===== src/rtl/traffic_phase_sequencer.sv =====
// Two-road intersection controller: phase FSM, seconds divider, BCD countdown and
// pedestrian request latch. Lamp vectors are {R,Y,G}, registered alongside the state.
module traffic_phase_sequencer #(
   parameter int unsigned TICK_DIV   = 50000000,
   parameter int unsigned GREEN_SEC  = 20,
   parameter int unsigned YELLOW_SEC = 3,
   parameter int unsigned ALLRED_SEC = 2,
   parameter int unsigned PED_SEC    = 5
) (
   input  logic       Clock,
   input  logic       Resetn,
   input  logic       Enable,
   input  logic       PedReq,
   output logic [2:0] MainLight,
   output logic [2:0] SideLight,
   output logic [3:0] Tens,
   output logic [3:0] Ones,
   output logic       PedWait,
   output logic       SecTick
);

   localparam int unsigned DivW = (TICK_DIV > 1) ? $clog2(TICK_DIV) : 1;
   localparam logic [DivW-1:0] DivMax = DivW'(TICK_DIV - 1);

   localparam logic [7:0] GreenBcd  = {4'(GREEN_SEC / 10), 4'(GREEN_SEC % 10)};
   localparam logic [7:0] YellowBcd = {4'(YELLOW_SEC / 10), 4'(YELLOW_SEC % 10)};
   localparam logic [7:0] AllRedBcd = {4'(ALLRED_SEC / 10), 4'(ALLRED_SEC % 10)};
   localparam logic [7:0] PedBcd    = {4'(PED_SEC / 10), 4'(PED_SEC % 10)};
   localparam logic [6:0] PedBin    = 7'(PED_SEC);

   localparam logic [2:0] LampR = 3'b100;
   localparam logic [2:0] LampY = 3'b010;
   localparam logic [2:0] LampG = 3'b001;

   typedef enum logic [2:0] {
      StMg  = 3'd0,
      StMy  = 3'd1,
      StAr1 = 3'd2,
      StSg  = 3'd3,
      StSy  = 3'd4,
      StAr2 = 3'd5
   } state_e;

   state_e          state_q, state_d;
   logic [DivW-1:0] div_q, div_d;
   logic [3:0]      tens_q, tens_d;
   logic [3:0]      ones_q, ones_d;
   logic            ped_q, ped_d;
   logic [2:0]      main_q, main_d;
   logic [2:0]      side_q, side_d;

   logic            tick;
   logic            cnt_one;
   logic [6:0]      cnt_bin;

   function automatic state_e next_phase(input state_e s);
      case (s)
         StMg:    next_phase = StMy;
         StMy:    next_phase = StAr1;
         StAr1:   next_phase = StSg;
         StSg:    next_phase = StSy;
         StSy:    next_phase = StAr2;
         default: next_phase = StMg;
      endcase
   endfunction

   function automatic logic [7:0] phase_bcd(input state_e s);
      case (s)
         StMy, StSy:   phase_bcd = YellowBcd;
         StAr1, StAr2: phase_bcd = AllRedBcd;
         default:      phase_bcd = GreenBcd;
      endcase
   endfunction

   // Returns {Main, Side}; illegal encodings map to the MG pattern.
   function automatic logic [5:0] phase_lamps(input state_e s);
      case (s)
         StMy:         phase_lamps = {LampY, LampR};
         StAr1, StAr2: phase_lamps = {LampR, LampR};
         StSg:         phase_lamps = {LampR, LampG};
         StSy:         phase_lamps = {LampR, LampY};
         default:      phase_lamps = {LampG, LampR};
      endcase
   endfunction

   assign tick    = Enable && (div_q == DivMax);
   assign cnt_one = (tens_q == 4'd0) && (ones_q == 4'd1);
   assign cnt_bin = 7'(tens_q) * 7'd10 + 7'(ones_q);

   always_comb begin
      div_d   = div_q;
      state_d = state_q;
      tens_d  = tens_q;
      ones_d  = ones_q;
      ped_d   = ped_q;

      if (Enable) begin
         div_d = tick ? '0 : div_q + 1'b1;
      end

      if (PedReq && (state_q != StSg)) begin
         ped_d = 1'b1;
      end

      case (state_q)
         StMg, StMy, StAr1, StSg, StSy, StAr2: begin
            if (tick) begin
               if (cnt_one) begin
                  state_d          = next_phase(state_q);
                  {tens_d, ones_d} = phase_bcd(state_d);
               end else if ((state_q == StMg) && ped_q && (cnt_bin > PedBin)) begin
                  // Registered latch only: a PedReq in this same cycle waits a tick.
                  {tens_d, ones_d} = PedBcd;
               end else if (ones_q == 4'd0) begin
                  tens_d = tens_q - 4'd1;
                  ones_d = 4'd9;
               end else begin
                  ones_d = ones_q - 4'd1;
               end
            end
         end
         default: begin
            state_d          = StMg;
            {tens_d, ones_d} = GreenBcd;
         end
      endcase

      if ((state_d == StSg) && (state_q != StSg)) begin
         ped_d = 1'b0;
      end

      {main_d, side_d} = phase_lamps(state_d);
   end

   always_ff @(posedge Clock or negedge Resetn) begin
      if (!Resetn) begin
         state_q <= StMg;
         div_q   <= '0;
         tens_q  <= GreenBcd[7:4];
         ones_q  <= GreenBcd[3:0];
         ped_q   <= 1'b0;
         main_q  <= LampG;
         side_q  <= LampR;
      end else begin
         state_q <= state_d;
         div_q   <= div_d;
         tens_q  <= tens_d;
         ones_q  <= ones_d;
         ped_q   <= ped_d;
         main_q  <= main_d;
         side_q  <= side_d;
      end
   end

   assign MainLight = main_q;
   assign SideLight = side_q;
   assign Tens      = tens_q;
   assign Ones      = ones_q;
   assign PedWait   = ped_q;
   assign SecTick   = tick;

endmodule


===== config.mk =====
export PLATFORM = ihp-sg13g2
export DESIGN_NAME = traffic_phase_sequencer
export DESIGN_NICKNAME = d
export VERILOG_FILES = /design/src/rtl/traffic_phase_sequencer.sv
export SDC_FILE = /design/constraint.sdc
export NUM_CORES = 1
export LEC_CHECK = 0
export BUFFER_PORTS_ARGS = -buffer_cell sg13g2_buf_2
export CAP_MARGIN = 20
export CELL_PAD_IN_SITES_DETAIL_PLACEMENT = 2
export CELL_PAD_IN_SITES_GLOBAL_PLACEMENT = 2
export CORE_ASPECT_RATIO = 1.5
export CORE_MARGIN = 20
export CORE_UTILIZATION = 40
export CTS_CLUSTER_DIAMETER = 100
export DETAILED_ROUTE_END_ITERATION = 8
export GPL_ROUTABILITY_DRIVEN = 0
export PLACE_DENSITY_LB_ADDON = 0.1
export SLEW_MARGIN = 40
export SYNTH_ARGS = -nofsm -noshare
export SYNTH_HDL_FRONTEND = slang
export SYNTH_SLANG_ARGS = --single-unit
export TNS_END_PERCENT = 10

===== constraint.sdc =====
create_clock -name Clock -period 1.79 [get_ports Clock]
set_clock_uncertainty 0.2 [all_clocks]
set_input_delay 0.179 -clock Clock [delete_from_list [all_inputs] [get_ports Clock]]
set_output_delay 0.179 -clock Clock [all_outputs]
set_load 0.01 [all_outputs]

# Word level (Yosys, flattened, before mapping)
# Index checks and enable logic that the tools add are counted.
# Widths: inputs -> output; s select.
[totals] elab_cells=69 ff_bits=44 input_bits=4 output_inout_bits=16
[classes] magnitude_cmp=1 n_reduce_logical=15 add_sub_neg=4 mul=1 n_eq_ne=19 mux=22
[op_table] cell="$mux 4" count=10
[op_table] cell="$add 26x1->26 const B" count=1
[op_table] cell="$eq 26x26->1 const B" count=1
[op_table] cell="$mux 26" count=1
[op_table] cell="$pmux 6 s4" count=1
[op_table] cell="$eq 3x3->1 const B" count=6
[op_table] cell="$mux 3" count=6
[op_table] cell="$eq 3x2->1 const B" count=5
[op_table] cell="$pmux 3 s5" count=1
[op_table] cell="$pmux 6 s2" count=1
[op_table] cell="$eq 3x1->1 const B" count=3
[op_table] cell="$logic_not 4->1" count=2
[op_table] cell="$sub 4x1->4 const B" count=2
[op_table] cell="$add 7x4->7" count=1
[op_table] cell="$gt 7x3->1 const B" count=1
[op_table] cell="$logic_and 1x1->1" count=6
[op_table] cell="$mul 4x3->6 const B" count=1
[op_table] cell="$reduce_or 2->1" count=3
[op_table] cell="$reduce_or 6->1" count=1
[op_table] cell="$eq 4x1->1 const B" count=1
[op_table] cell="$ne 4x4->1 const B" count=1
[op_table] cell="$logic_not 3->1" count=1
[op_table] cell="$ne 3x2->1 const B" count=1
[op_table] cell="$mux 1" count=2
[op_table] cell="3 further kinds" count=3

# Longest topological paths before layout
[logic_depth] depth_word=11 depth_mapped=10 ltp_nobuf=8

# Worst setup path after synthesis
# OpenSTA, ideal clock, no wires.
[synth_timing] path_kind="register to register" startpoint="register div_q[1]" endpoint="register div_q[22]" required_time_ns=1.470 n_path_buf=1 setup_time_ns=0.120 path_slack_ns=0.251 path_stages_with_launch=8 period_less_slack_ns=1.539 arrival_time_ns=1.219 cell_sequence="dfrbpq_1 nand4_1 buf_4 or4_1 nor4_2 nand4_1 xor2_1 nor2_2"
[synth_via] elab_chain_cells=3 elab_cells_between_ends=4 classes_between="add/sub (1); eq/ne (1); mux (1); reduce/logical (1)"
[synth_lines] item="start: declaration" line="45" source="logic [DivW-1:0] div_q, div_d;"
[synth_lines] item="start signal: assignment" line="146" source="div_q <= div_d;"
[synth_lines] item="parallel branches: the longest is 2 deep, another holds $add 26x1->26"
[synth_lines] item="$mux 26 (*)" line="98" source="div_d = tick ? '0 : div_q + 1'b1;"
# Every way passes the cells marked *.
# A chain may end at the register's enable or synchronous reset.

# Worst setup path after layout
[layout_timing] startpoint="register div_q[9]" endpoint="output SecTick"
[layout_via] elab_chain_cells=2
[layout_lines] item="$eq 26x26->1" line="86" source="assign tick = Enable && (div_q == DivMax);"
[layout_lines] item="$logic_and 1x1->1" line="86"
[layout_lines] item="end: declaration" line="19" source="output logic SecTick"
# Every way passes these cells.

==> flow_summary.toml <==
[logic_synthesis]
synth_seq_cells = 44
synth_comb_area_leader = "simple AND/OR/NAND/NOR gates"
synth_compound_area_frac = 0.07045
synth-xor-area-share = 0.09278
yosys_warnings = 1
synthSimpleGateAreaFrac = 0.2649
yosys.area.top_type = "dfrbpq_1"
yosysUniqueCellTypes = 31
synth_fp_nets = 239
yosysSeqAreaShare = 0.5299
syn_area_per_cell_um2 = 17.31
ys_top_cells_by_area = "dfrbpq_1 (53%), nor2_1 (4.6%), xnor2_1 (4.6%)"
postSynthCellCount = 235
synthMuxAreaShare = 0.004460
synth_area_mm2 = 0.004068
synth_top_cell_area_share = 0.5299

[grt]
grt.overflow.total = 0
grt_pass1_wl_mm = 12.54
grt_pass1_vias = 1923
grt_max_degree = 9
antenna_found_initial = 0
grtUsageTotal = 0.05737

[cells_and_area]
layout_commonest_cell = "dfrbpq_1"
postLayoutCellArea_mm2 = 0.004603
layout-drive-gt1-share = 0.1453
diodes = 0
fin_cells = 289
fin_nets = 291
area_growth_pct = 13.16
final_cell_mix = "dfrbpq_1 (43), nor2_1 (26), buf_2 (23), buf_1 (23), nand2_1 (18)"

[worst_setup_path]
cp_max_fo = 7
required_ns = 1.41
start_kind = "flop"
cp-end-kind = "primary output"
crit_slowest_cell = "or4_1"
crit_chain = "or4_1 > nor4_2 > nand3_1 > nand2b_2 > inv_4 > buf_2 > buf_2"
arrival_ns = 1.31
cp_common_cell = "buf_2"
worst-setup-path-type = "reg -> out"
critical-path-max-stage-delay_ns = 0.23

[clock_network]
clk_pin_slew_worst_paths_ns = 0.05
numCtsBuffers = 9
clock-sinks = 44
clk_latency_ns = 0.23
cts_tree = "built"
clockBufferDepth = 2
clockRootBuffer = "buf_4"
htreeDepth = 3

[power_and_ir_drop]
intPower_mw = 1.655
clockPowerShare = 0.205
switchingPower_mw = 0.3004
seqPwrFrac = 0.744
total_power_mw = 1.955
pwr_density_cell_mw_per_mm2 = 424.8
p_comb_frac = 0.050
netSwitchingFraction = 0.1536
irDropWorstVdd_mv = 2.686
p_leak_nw = 323.9

[timing]
hold_viol_final = 0
drv_fanout = 0
setup_viol = 0
setup-tns-final_ns = 0
slew_violations = 0
relSlewSlack = 0.8954
min_period_over_period = 0.9463
rsz0062_at_grt = "yes"
fin_crit_ns = 1.694
fmax_mhz = 590.4
tightest_slew_ns = 0.2624

[floorplanning]
fp.dieH_um = 163.5
initial_core_util = 0.4229
die-area_mm2 = 0.02000
core_mm2 = 0.009618
taps = 0
ios = 20
rows = 31
dieWidth_um = 122.3

[min_path]
hp-class = "reg -> reg"

[place]
dpl.hpwl_mm = 5.740
port_buffers = 19
dp_cells = 271
placed_cell_area_mm2 = 0.004347

[routing]
antenna_left = 0
routedWlPerCell_um = 26.53
vias = 1743
drcViolationCount = 0
via_per_inst = 6.031
first_pass_iters = 4
totalWireLength_mm = 7.666
drt_iter0_markers = 88

[run]
maxCapViolCount = 0

[outcome]
outcome = "completed"
[critical path, delay by kind of cell (launching register included)]
family,cells,cell delay [ns]
buf+inv,3,0.25
flops,1,0.20
simple gates,4,0.64
[cell usage after synthesis]
master / count
buf_1: 4
buf_2: 3
nor2_1: 26
nand3b_1: 6
or3_1: 2
inv_2: 1
mux2_1: 1
dfrbpq_1: 44
or2_1: 4
and2_1: 6
inv_1: 11
a22oi_1: 3
nor4_2: 2
or4_1: 4
xor2_1: 13
nor3_1: 6
a221oi_1: 2
nand2b_1: 4
a21oi_1: 11
o21ai_1: 11
nand2_1: 18
buf_4: 2
xnor2_1: 13
nand4_1: 7
nand2b_2: 1
nor2b_1: 3
nor2_2: 1
and4_1: 4
nand3_1: 17
a21o_1: 2
nor4_1: 3
[metrics by stage]
stage            util  hold WS [ns]  worst slack [ns]
2_1_floorplan       -       0.05219            0.2510
3_3_place_gp   0.4520       0.07304           0.04942
3_5_place_dp   0.4520       0.07727           0.05220
4_1_cts        0.4737       0.09259          0.007689
5_1_grt        0.4786        0.1053          -0.05251
6_report       0.4786       0.08585           0.09619
[power groups by stage]
| stage | Clock [mW] | Sequential, mW | Combinational, mW |
|---|---|---|---|
| finish | 0.402 | 1.46 | 0.0980 |
| global placement | 0 | 1.47 | 0.0828 |
| global route | 0.457 | 1.46 | 0.111 |
| detailed placement | 0 | 1.47 | 0.0870 |
| floorplan | 0 | 1.46 | 0.0594 |
| CTS | 0.422 | 1.46 | 0.0914 |
[metal layers]
metal | share of wire | wire, µm | vias to the layer above | track usage
Metal1 | - | - | 953 | -
Metal2 | 0.63 | 4840 | 784 | 0.1602
Metal3 | 0.36 | 2791 | 6 | 0.07782
Metal4 | 0.0044 | 34 | 0 | 0
Metal5 | 0 | 0 | - | 0
[timing repair]
action | CTS | global route
hold endpoints to repair | 6 | 0
pin swaps | 1 | 3
endpoints found under the setup margin | 1 | 22
cloned | 0 | 0
hold buffers | 3 | 0
gates resized for setup | 0 | 7
setup buffers | 1 | 1
[layout make-up]
type / instances / area, µm²
flip-flops and latches: 44 / 2157
clock inverters: 4 / 21.77
multi-input cells: 170 / 1784
clock buffers: 9 / 130.6
inverters: 12 / 70.76
repair buffers: 50 / 439.1
fillers: 632 / 5015
[flip-flops by register name (all words and copies together), names as in the netlist]
signal     count
MainLight      3
SideLight      3
PedWait        1
Tens           4
div_q         26
state_q        3
Ones           4
[cells by family (layout without fill, tap and decap cells)]
kind of cell / after synthesis / in the layout
AO/OA/AOI/OAI: 29 / 29
flip-flops: 44 / 44
buffers and inverters: 21 / 75
multiplexers: 1 / 1
XOR/XNOR: 26 / 26
AND/OR/NAND/NOR: 114 / 114
[path summary, 6_finish.rpt]
kind                       slack, ns  depth (start not counted)      endpoint  startpoint
setup / recovery                 0.1                          7       SecTick    div_q[9]
hold / removal                  0.09                          1      div_q[4]    div_q[4]
max in group asynchronous       0.60                          4  SideLight[1]      Resetn
min in group asynchronous       0.34                          2    state_q[1]      Resetn
setup reg to reg                0.15                          8       Tens[3]    div_q[9]
hold reg to reg                 0.09                          1      div_q[4]    div_q[4]
(Power assumes the default switching activity.)
